`src/rtl/mips_cpu_arb_pkg.sv`:
```
// Shared types for the single-bus memory arbiter in front of the mips_cpu_harvard core.
// State encoding and the default boot address live here.
package mips_cpu_arb_pkg;

   typedef enum logic [1:0] {
      FETCH = 2'd0,
      DATA  = 2'd1,
      STEP  = 2'd2,
      HALT  = 2'd3
   } arb_state_t;

   localparam logic [31:0] RESET_VECTOR_DEFAULT = 32'hBFC00000;

endpackage

```
`src/rtl/mips_cpu_mem_arbiter.sv`:
```
// Serialises the core's instruction fetch and data access onto one wait-stated bus,
// then steps the core for one cycle once both results are registered.
//
// state | meaning
// FETCH | read instruction word at instr_address (or halt if core inactive)
// DATA  | optional load/store at data_address; store wins if both requested
// STEP  | clk_enable pulse, core advances one instruction
// HALT  | core stopped; idle until reset
module mips_cpu_mem_arbiter
   import mips_cpu_arb_pkg::*;
#(
   parameter logic [31:0] RESET_VECTOR = RESET_VECTOR_DEFAULT
) (
   input  logic        clk,
   input  logic        reset,
   input  logic        active,
   output logic        clk_enable,
   input  logic [31:0] instr_address,
   output logic [31:0] instr_readdata,
   input  logic [31:0] data_address,
   input  logic        data_read,
   input  logic        data_write,
   input  logic [31:0] data_writedata,
   output logic [31:0] data_readdata,
   output logic [31:0] mem_address,
   output logic        mem_read,
   output logic        mem_write,
   output logic [31:0] mem_writedata,
   input  logic [31:0] mem_readdata,
   input  logic        mem_waitrequest
);

   arb_state_t  r_state;
   arb_state_t  w_next;
   logic [31:0] r_instr;
   logic [31:0] r_data;
   logic        w_instr_cap;
   logic        w_data_cap;

   assign instr_readdata = r_instr;
   assign data_readdata  = r_data;

   always_ff @(posedge clk) begin
      if (reset) begin
         r_state <= FETCH;
         r_instr <= '0;
         r_data  <= '0;
      end else begin
         r_state <= w_next;
         if (w_instr_cap) r_instr <= mem_readdata;
         if (w_data_cap)  r_data  <= mem_readdata;
      end
   end

   always_comb begin
      w_next        = r_state;
      w_instr_cap   = 1'b0;
      w_data_cap    = 1'b0;
      clk_enable    = 1'b0;
      mem_read      = 1'b0;
      mem_write     = 1'b0;
      mem_address   = instr_address;
      mem_writedata = data_writedata;
      // Reset keeps the core stepping so it samples its own synchronous reset.
      if (reset) begin
         clk_enable = 1'b1;
      end else begin
         case (r_state)
            FETCH: begin
               if (!active) begin
                  w_next = HALT;
               end else begin
                  mem_read = 1'b1;
                  if (!mem_waitrequest) begin
                     w_instr_cap = 1'b1;
                     w_next      = DATA;
                  end
               end
            end
            DATA: begin
               mem_address = data_address;
               if (data_write) begin
                  mem_write = 1'b1;
                  if (!mem_waitrequest) w_next = STEP;
               end else if (data_read) begin
                  mem_read = 1'b1;
                  if (!mem_waitrequest) begin
                     w_data_cap = 1'b1;
                     w_next     = STEP;
                  end
               end else begin
                  w_next = STEP;
               end
            end
            STEP: begin
               clk_enable = 1'b1;
               w_next     = FETCH;
            end
            HALT: w_next = HALT;
            default: w_next = FETCH;
         endcase
      end
   end

   a_boot_fetch: assert property (@(posedge clk) $fell(reset) |-> (instr_address == RESET_VECTOR));

endmodule

```
`config.mk`:
```
export PLATFORM = asap7
export DESIGN_NAME = mips_cpu_mem_arbiter
export DESIGN_NICKNAME = d
export VERILOG_FILES = /design/src/rtl/mips_cpu_arb_pkg.sv /design/src/rtl/mips_cpu_mem_arbiter.sv
export SDC_FILE = /design/constraint.sdc
export NUM_CORES = 1
export LEC_CHECK = 0
export ABC_AREA = 1
export BUFFER_PORTS_ARGS = -buffer_cell BUFx3_ASAP7_75t_R
export CORE_UTILIZATION = 51
export CORNER = WC
export DETAILED_ROUTE_END_ITERATION = 8
export PLACE_DENSITY_LB_ADDON = 0.3
export SYNTH_ARGS = -nofsm -noshare
export SYNTH_HDL_FRONTEND = slang
export SYNTH_SLANG_ARGS = --single-unit
```
`constraint.sdc`:
```
# times in ps, capacitances in fF
create_clock -name clk -period 633 [get_ports clk]
set_input_delay 31.65 -clock clk [delete_from_list [all_inputs] [get_ports clk]]
set_output_delay 31.65 -clock clk [all_outputs]
set_load 5 [all_outputs]
```
==> reports/results.txt, run 1 <==
Status = finished, final reports clean
PD cells = 3000 nW/um2
N_diodes = 0
Vias in the first global route = 5385
Crit-path slowest cell = DFFHQNx1
CTS H-tree depth = 3
Clock Latency Late Sink = 90 ps
Final period utilization = 90.1%
Clock Pin Slew Worst Setup and Hold Paths = 34 ps
Share of cells above drive strength 1 = 37.7%
F_max = 1750 MHz
Routed vias = 5252
Drt drc = 0
Distinct cell type count after synthesis = 18
Post-Syn Area = 64.1 um2
Die X = 13.2 um
Area delta synth->final = 34.7%
Die Ht = 13.2 um
Xor and xnor area share after synthesis = 0%
Crit. End Element = output pin
Grt total ovfl = 0
Fin. Hold Viols = 0
Die area = 175 um2
CTS Sinks = 66
Mean number of vias per cell = 5.93
Async set or reset register ratio after synthesis = 0%
Ranking of synthesized cells by area = DFFHQNx1, OAI21x1, NOR2x1, INVx1, NAND2x1
R2R depth = 5
CP Max Fanout = 17
Cells after Synth = 577
CTS Buf Count = 9
Initial core utilization = 51.8%
Period minus WS final = 570 ps
Min-delay worst type = in -> reg
Worst EP arrival = 539 ps
Setup TNS = 0 ps
Mean Syn Cell Area = 0.111 um2
DR pass1 iterations = 4
CTS tree = built
Max IR drop VDD = 2380 uV
Hold path depth = 4
Clock Tree Root = BUFx4
Final nets = 932
CP max stage delay = 121 ps
Pin count of the biggest net entering global routing = 65
Critical Path RT = 601 ps
Post-synthesis simple-gate area fraction = 28.0%
Top-count cell post-synth = INVx1
Clk buf depth = 2
Relative slew slack = 15.8%
IO Pins = 265
Syn nets = 711
Kind of start point of the critical path = register
GRT Overall Usage = 10.9%
Post-CTS Setup Bufs = 0
Hold Slack = 2.04 ps
Setup violators final = 0
Max-Cap Viols = 0
Synth Register Bits = 66
Setup Crit Path Kind = reg -> out
Cell chain of the critical path = INVx2 -> NAND2x2 -> NOR2x2 -> BUFx2 -> NAND2x1 -> OAI21x1 -> BUFx3
Post-Route WL = 1550 um
RePlAce Congestion = 0.573
FP Rows = 41
Ys Warns = 1
First-pass GRT wire length = 2500 um
Hold-fix buffers at CTS = 68
Average wire per standard cell = 1.75 um
PortBufs = 200
Worst-margin pin slew = 270 ps
Post-synthesis compound-gate area fraction = 24.4%
ANT nets after route = 0
1st-iter DRT viols = 67
Leakage power = 1160 nW
Register area share after synthesis = 30.0%
Adder-Cell Fraction of Synth Area = 0%
Main synth FF type = DFFHQNx1
Top-area cell type share of the netlist area = 30.0%
RSZ-0062 raised after global routing = false
Cell taking the most area after synthesis = DFFHQNx1
Post-CTS Resized = 0
Largest family of logic cells by synthesized area = simple AND/OR/NAND/NOR gates
Max Transition Viols Final = 0
Core ar. = 124 um2
Synth cell count leaders = INVx1, OAI21x1, NOR2x1, DFFHQNx1, NAND2x1
HPWL after DPL = 1190 um
Final Skew = 5.16 ps
final cells by class:
class / count / area (um2)
Clock buffer: 11 / 1.24
Clock inverter: 5 / 0.437
Fill cell: 674 / 37.4
Inverter: 137 / 6.07
Multi-Input combinational cell: 307 / 33.6
Sequential cell: 66 / 19.2
Tap cell: 82 / 2.39
Timing Repair Buffer: 277 / 23.4
power breakdown:
part | switching (W) | leakage [nW] | internal [W] | total (W)
clock network | 0.0000376 | 28.1 | 0.0000307 | 0.0000683
registers | 0.00000316 | 170 | 0.000103 | 0.000106
logic | 0.0000499 | 960 | 0.0000336 | 0.0000844
total | 0.0000906 | 1160 | 0.000167 | 0.000259
state kept, by name, indices dropped and copies added (netlist names):
name / cells
data_readdata: 32
instr_readdata: 32
r_state: 2
metal layers:
layer	GRT usage, %	routed length (um)
M7	0	0
M6	0.178	0
M5	5.97	145
M4	4.02	139
M3	21.6	737
M2	21.7	523
stage by stage:
stage / setup WS [ps] / utilization [%] / power [W] / std cells / cell area [um2]
5_1_grt: 41.6 / 69.8 / 0.000265 / 885 / 86.3
4_1_cts: 61.2 / 69.8 / 0.000260 / 885 / 86.3
2_1_floorplan: 268 / - / 0.000167 / 577 / 64.1
3_3_place_gp: 166 / 64.4 / 0.000188 / 801 / 79.7
3_5_place_dp: 159 / 64.4 / 0.000189 / 801 / 79.7
6_report: 62.7 / 69.8 / 0.000259 / 885 / 86.3
critical path, delay by kind of cell, from the launching register on:
kind                   cells  cell delay [ps]
flip-flops                 1              121
AO/OA/AOI/OAI              1               22
AND/OR/NAND/NOR            3              139
buffers and inverters      3              161
logic make-up after synthesis:
logic type | count (synthesis)
AND/OR/NAND/NOR | 173
flip-flops | 66
buffers and inverters | 204
AO/OA/AOI/OAI | 134
placed cells by master (no fill, tap or decap):
| master | netlist | routed |
|---|---|---|
| BUFx6f | 0 | 3 |
| BUFx4 | 2 | 10 |
| OA21x2 | 2 | 2 |
| NAND2x1 | 66 | 66 |
| INVx2 | 2 | 1 |
| AO21x1 | 1 | 1 |
| AND3x1 | 1 | 1 |
| BUFx10 | 0 | 1 |
| INVx5 | 0 | 2 |
| INVx6 | 0 | 1 |
| BUFx2 | 48 | 72 |
| DFFHQNx1 | 66 | 66 |
| INVx3 | 0 | 3 |
| BUFx4f | 2 | 1 |
| INVx1 | 135 | 135 |
| NAND2x2 | 2 | 2 |
| NAND3x1 | 32 | 32 |
| NOR2x2 | 3 | 3 |
| NOR2x1 | 68 | 68 |
| NAND3x2 | 1 | 1 |
| OAI21x1 | 130 | 130 |
| AOI211x1 | 1 | 1 |
| BUFx3 | 15 | 201 |
worst paths after layout:
check / slack, ps / endpoint / start
worst max-delay path: 63 / mem_address[16] / r_state[0]
worst min-delay path: 2 / data_readdata[27] / mem_readdata[27]
worst max register to register: 190 / data_readdata[17] / r_state[1]
worst min register to register: 105 / instr_readdata[25] / instr_readdata[25]
(Power assumes the default switching activity.)
==> run 2, diff against run 1 <==
--- a/config.mk
+++ b/config.mk
@@ -7,7 +7,7 @@
 export LEC_CHECK = 0
 export ABC_AREA = 1
 export BUFFER_PORTS_ARGS = -buffer_cell BUFx3_ASAP7_75t_R
-export CORE_UTILIZATION = 51
+export CORE_UTILIZATION = 43
 export CORNER = WC
 export DETAILED_ROUTE_END_ITERATION = 8
 export PLACE_DENSITY_LB_ADDON = 0.3
==> constraint.sdc (replaced) <==
# times in ps, capacitances in fF
create_clock -name clk -period 510 [get_ports clk]
set_input_delay 25.5 -clock clk [delete_from_list [all_inputs] [get_ports clk]]
set_output_delay 25.5 -clock clk [all_outputs]
set_load 5 [all_outputs]
==> run 2 against run 1 <==
Against the previous run:
- total power increased by 28%
- sequential share of layout area shrank 0.36 points
- routed wire length rose by 3.1%
- critical path type unchanged
==> reports/results.txt, run 2 (synthesis gave the netlist of run 1 again) <==
Setup violators final = 0 (unchanged)
Drt drc = 0 (unchanged)
Pin count of the biggest net entering global routing = 49 (-25%)
Clock Tree Root = BUFx4
Leakage power = 1190 nW (+2.4%)
ANT nets after route = 0 (unchanged)
Multi-input logic area = 33.6 um2 (unchanged)
Worst-margin pin slew = 224 ps (-45.1 ps)
F_max = 2170 MHz
Max Transition Viols Final = 0 (unchanged)
Max IR drop VDD = 1420 uV (-40%)
Core ar. = 144 um2 (+17%)
Setup TNS = 0 ps (unchanged)
RePlAce Congestion = 0.596 (+3.9%)
CP Max Fanout = 8 (-9)
Finished Layout Cells = 902 (+1.9%)
Setup Crit Path Kind = reg -> out
Total power = 0.000331 W (+28%)
Die area = 202 um2 (+16%)
Clock Pin Slew Worst Setup and Hold Paths = 31 ps (-2 ps)
Area delta synth->final = 36.9%
Status = finished, final reports clean
Crit path buf inv count = 2 (-1)
Initial core utilization = 44.4% (-7.4 points)
Final nets = 943 (+1.2%)
Routed vias = 5335 (+1.6%)
Mean number of vias per cell = 5.91 (-0.33%)
Commonest non-fill, non-tap cell in the layout = BUFx3
Post-Route WL = 1600 um (+3.1%)
Fin. Hold Viols = 0 (unchanged)
IO Pins = 265 (unchanged)
Crit. End Element = output pin
Clk buf depth = 2 (unchanged)
M3 WL = 773 um (+4.9%)
RSZ-0062 raised after global routing = false
GRT Overall Usage = 10.0% (-0.86 points)
M4 WL = 141 um (+1.4%)
CTS tree = built
Average wire per standard cell = 1.77 um (+1.2%)
Min-delay worst type = in -> reg
Vias in the first global route = 5488 (+1.9%)
PortBufs = 200 (unchanged)
Dpl cells = 813 (+1.5%)
Final period utilization = 90.3%
Critical Path RT = 485 ps (-117 ps)
Die X = 14.2 um (+7.6%)
CTS H-tree depth = 3 (unchanged)
Final Skew = 5.11 ps (-0.0471 ps)
N_diodes = 0 (unchanged)
First-pass GRT wire length = 2560 um (+2.4%)
CTS Sinks = 66 (unchanged)
Most frequent cells in the layout = BUFx3, INVx1, OAI21x1
Kind of start point of the critical path = register
Cell chain of the critical path = NAND2x2 -> NOR2x2 -> BUFx2 -> NAND2x1 -> OAI21x1 -> BUFx3
1st-iter DRT viols = 88 (+31%)
Grt total ovfl = 0 (unchanged)
Crit-path slowest cell = DFFHQNx1
Die Ht = 14.2 um (+7.6%)
PD cells = 3770 nW/um2 (+26%)
Relative slew slack = 29.8% (+14 points)
Register area = 19.2 um2 (unchanged)
Clock Latency Late Sink = 91 ps (about the same)
M2 WL = 547 um (+4.6%)
HPWL after DPL = 1190 um (about the same)
Worst EP arrival = 435 ps (-103 ps)
Top delay family on crit path = simple AND/OR/NAND/NOR gates
Hold Slack = 6.22 ps (+4.18 ps)
Period minus WS final = 461 ps
CP max stage delay = 101 ps (-20 ps)
Share of cells above drive strength 1 = 38.6% (+0.84 points)
CTS Buf Count = 9 (unchanged)
FP Rows = 44 (+7.3%)
DR pass1 iterations = 4 (unchanged)
Fill cells = 790 (+17%)
Max-Cap Viols = 0 (unchanged)
==> run 2: cell types whose count changed in the layout (fill, tap and decap cells not counted), sizes merged <==
cell	previous run	this run
INV	142	137
BUF	288	304
==> run 2: worst paths after layout <==
kind                                    startpoint                 end  slack (ps)  cells past startpoint
worst min-delay path               mem_waitrequest          r_state[0]           6                      5
worst max-delay path                    r_state[1]     mem_address[31]          49                      6
worst max register to register          r_state[1]   data_readdata[21]         106                      7
worst min register to register  instr_readdata[10]  instr_readdata[10]         103                      3
==> run 2: timing repair <==
| action | in CTS | in global routing |
|---|---|---|
| hold buffers | 68 | 0 |
| setup endpoints to repair | 26 | 7 |
| hold endpoints to repair | 66 | 0 |
| setup buffers | 4 | 1 |
| gates resized for setup | 0 | 0 |
==> run 2: cell type report <==
type                            instances  area share, %
Timing Repair Buffer                  288           27.8
Multi-Input combinational cell        307           38.3
Clock buffer                           16           2.13
Tap cell                               88           2.92
Inverter                              137           6.91
Sequential cell                        66           21.9
==> run 2: worst register-to-register path, delay by kind of cell, from the launching register on <==
| family | cells | stage delay (ps) |
|---|---|---|
| buffers and inverters | 3 | 154 |
| AOI/OAI and AO/OA | 1 | 41 |
| and+or+nand+nor | 3 | 87 |
| DFF | 1 | 101 |
==> run 2: stage by stage <==
step                instance area, um2  setup WS [ps]  util (%)
CTS                               87.7           18.7      60.7
detailed placement                80.6           79.4      55.8
global placement                  80.6           85.2      55.8
floorplan                         64.1            151         -
global route                      87.7           25.2      60.8
finish                            87.7           49.4      60.8
==> run 2: metal layers <==
layer	GRT usage, %	vias to the layer above	share of wire, %
M4	3.55	195	8.8
M6	0.196	0	0.063
M1	-	2162	-
M3	20.1	330	48
M2	20.3	2636	34
M5	4.87	12	8.2
M7	0	-	0
==> run 2: power by group <==
| part | internal (W) | switching (W) | total, W | leakage, nW |
|---|---|---|---|---|
| combinational | 0.0000432 | 0.0000634 | 0.000108 | 983 |
| sequential | 0.000127 | 0.00000327 | 0.000131 | 170 |
| clock | 0.0000511 | 0.0000412 | 0.0000924 | 32.3 |
==> run 3, diff against run 2 <==
--- a/config.mk
+++ b/config.mk
@@ -7,8 +7,9 @@
 export LEC_CHECK = 0
 export ABC_AREA = 1
 export BUFFER_PORTS_ARGS = -buffer_cell BUFx3_ASAP7_75t_R
-export CORE_UTILIZATION = 43
+export CORE_UTILIZATION = 44
 export CORNER = WC
+export CTS_BUF_LIST = BUFx4_ASAP7_75t_R BUFx8_ASAP7_75t_R
 export DETAILED_ROUTE_END_ITERATION = 8
 export PLACE_DENSITY_LB_ADDON = 0.3
 export SYNTH_ARGS = -nofsm -noshare
==> run 3 against run 2 <==
Against the previous run:
- maximum frequency down 4.6%
- utilization up 0.45 points
- setup slack worse by 22 ps
- non-clock buffer count unchanged
- final area down 0.15%
- sequential power about the same
- first-iteration DRC count down 22%
- via count down 0.97%
- flip-flop and latch count unchanged
- routed wire length down 3.3%
- clock-buffer cell count down 4
- sequential share of layout area about the same
==> reports/results.txt, run 3 (synthesis gave the netlist of run 1 again) <==
Clock Latency Late Sink = 91 ps (about the same)
Most frequent cells in the layout = BUFx3, INVx1, OAI21x1
Mean number of vias per cell = 5.86 (-0.97%)
Fill cells = 772 (-2.3%)
Final period utilization = 94.6% (+4.3 points)
Routed vias = 5283 (-0.97%)
Grt total ovfl = 0 (unchanged)
Max Transition Viols Final = 0 (unchanged)
Average wire per standard cell = 1.71 um (-3.3%)
Grt M2 use = 18.9% (-1.3 points)
Setup TNS = 0 ps (unchanged)
Setup Crit Path Kind = reg -> out
Critical Path Start = r_state[0]
Fin. Hold Viols = 0 (unchanged)
Relative slew slack = 31.4% (+1.5 points)
Die area = 198 um2 (-2.0%)
Status = finished, final reports clean
DR pass1 iterations = 3 (-1)
1st-iter DRT viols = 69 (-22%)
Share of cells above drive strength 1 = 38.6% (unchanged)
Crit path to = mem_address[30]
Final nets = 943 (unchanged)
Leakage power = 1180 nW (-0.28%)
CTS Sinks = 66 (unchanged)
RePlAce Congestion = 0.576 (-3.3%)
Global route hottest layer = M3
Drt drc = 0 (unchanged)
Register area = 19.2 um2 (unchanged)
Critical Path RT = 485 ps (about the same)
ANT nets after route = 0 (unchanged)
Final core utilization = 61.2% (+0.45 points)
Placed inst area = 80.8 um2 (+0.27%)
Worst-margin pin slew = 220 ps (-4.91 ps)
Commonest non-fill, non-tap cell in the layout = BUFx3
R2R depth = 7 (unchanged)
GRT M4 Usage = 2.87% (-0.68 points)
Clock Tree Root = BUFx4
Worst EP arrival = 457 ps (+22 ps)
Crit. End Element = output pin
Max IR drop VDD = 1200 uV (-16%)
Final Skew = 5.56 ps (+0.449 ps)
RSZ-0062 raised after global routing = false
Clock Pin Slew Worst Setup and Hold Paths = 34 ps (+3 ps)
FP Rows = 44 (unchanged)
F_max = 2070 MHz (-4.6%)
M3 global-route usage = 19.8% (-0.24 points)
CTS H-tree depth = 3 (unchanged)
Reg-to-reg critical path endpoint = data_readdata[0]
R2r setup slk = 113 ps (+7 ps)
Post-Route WL = 1540 um (-3.3%)
N_diodes = 0 (unchanged)
Setup violators final = 0 (unchanged)
CP Max Fanout = 21 (+13)
CTS tree = built
Multi-input logic area = 33.6 um2 (unchanged)
Area delta synth->final = 36.7%
First-pass GRT wire length = 2460 um (-3.7%)
Clk buf depth = 2 (unchanged)
Origin of the critical flop-to-flop path = r_state[1]
PD cells = 3700 nW/um2 (-1.8%)
Period minus WS final = 483 ps (+22.1 ps)
GRT Overall Usage = 9.71% (-0.30 points)
Die X = 14.1 um (-0.99%)
CTS Buf Count = 9 (unchanged)
Max-Cap Viols = 0 (unchanged)
Vias in the first global route = 5419 (-1.3%)
Min-delay worst type = in -> reg
HPWL after DPL = 1170 um (-1.4%)
Kind of start point of the critical path = register
Initial core utilization = 44.8% (+0.40 points)
Cell area after layout = 87.6 um2 (-0.15%)
Pin count of the biggest net entering global routing = 56 (+14%)
PortBufs = 200 (unchanged)
Die Ht = 14.1 um (-0.99%)
Core ar. = 143 um2 (-0.89%)
IO Pins = 265 (unchanged)
-- run 3: where the power goes --
| group | internal [W] | switching (W) |
|---|---|---|
| Clock | 0.0000426 | 0.0000442 |
| Sequential | 0.000127 | 0.00000318 |
| Combinational | 0.0000430 | 0.0000629 |
| Total | 0.000213 | 0.000110 |
-- run 3: metrics by stage --
step / power [W] / hold WS, ps / cells / worst slack, ps
global placement: 0.000235 / 51.1 / 816 / 96.2
global route: 0.000334 / 0.679 / 902 / 6.60
CTS: 0.000326 / 2.51 / 902 / 27.2
detailed placement: 0.000235 / 51.1 / 816 / 85.1
finish: 0.000324 / 4.92 / 902 / 27.3
floorplan: 0.000208 / 31.9 / 577 / 151
-- run 3: worst min path at each step --
stage,depth (start not counted),endpoint,start
detailed placement,0,mem_writedata[16],data_writedata[16]
global placement,0,mem_writedata[16],data_writedata[16]
finish,5,r_state[0],mem_waitrequest
global route,5,r_state[0],mem_waitrequest
floorplan,2,instr_readdata[10],mem_readdata[10]
CTS,5,r_state[0],mem_waitrequest
-- run 3: layout make-up --
cell class / count / share of cell area [%]
multi-input combinational: 307 / 38.3
sequential: 66 / 22.0
timing repair buffer: 288 / 27.9
tap: 88 / 2.93
clock inverter: 4 / 0.333
inverter: 137 / 6.92
clock buffer: 12 / 1.65
-- run 3: what timing repair did --
action / CTS / global route
setup endpoints to repair: 29 / 0
hold buffers: 68 / 0
setup buffers: 2 / 0
gates resized for setup: 0 / 0
hold endpoints to repair: 66 / 0
-- run 3: per-layer routing --
layer / part of all wire, % / vias up / wire length (um)
M1: - / 2162 / -
M2: 34 / 2616 / 520
M3: 49 / 307 / 749
M4: 8.7 / 186 / 134
M5: 8.8 / 12 / 135
M6: 0.065 / 0 / 1
M7: 0 / - / 0
-- run 3: worst max-delay path, cell delays in order (launching register included) --
cell,delay [ps]
DFFHQNx1,90
INVx2,22
NAND2x2,31
NOR2x2,47
BUFx5,74
NAND2x1,34
OAI21x1,20
BUFx3,39
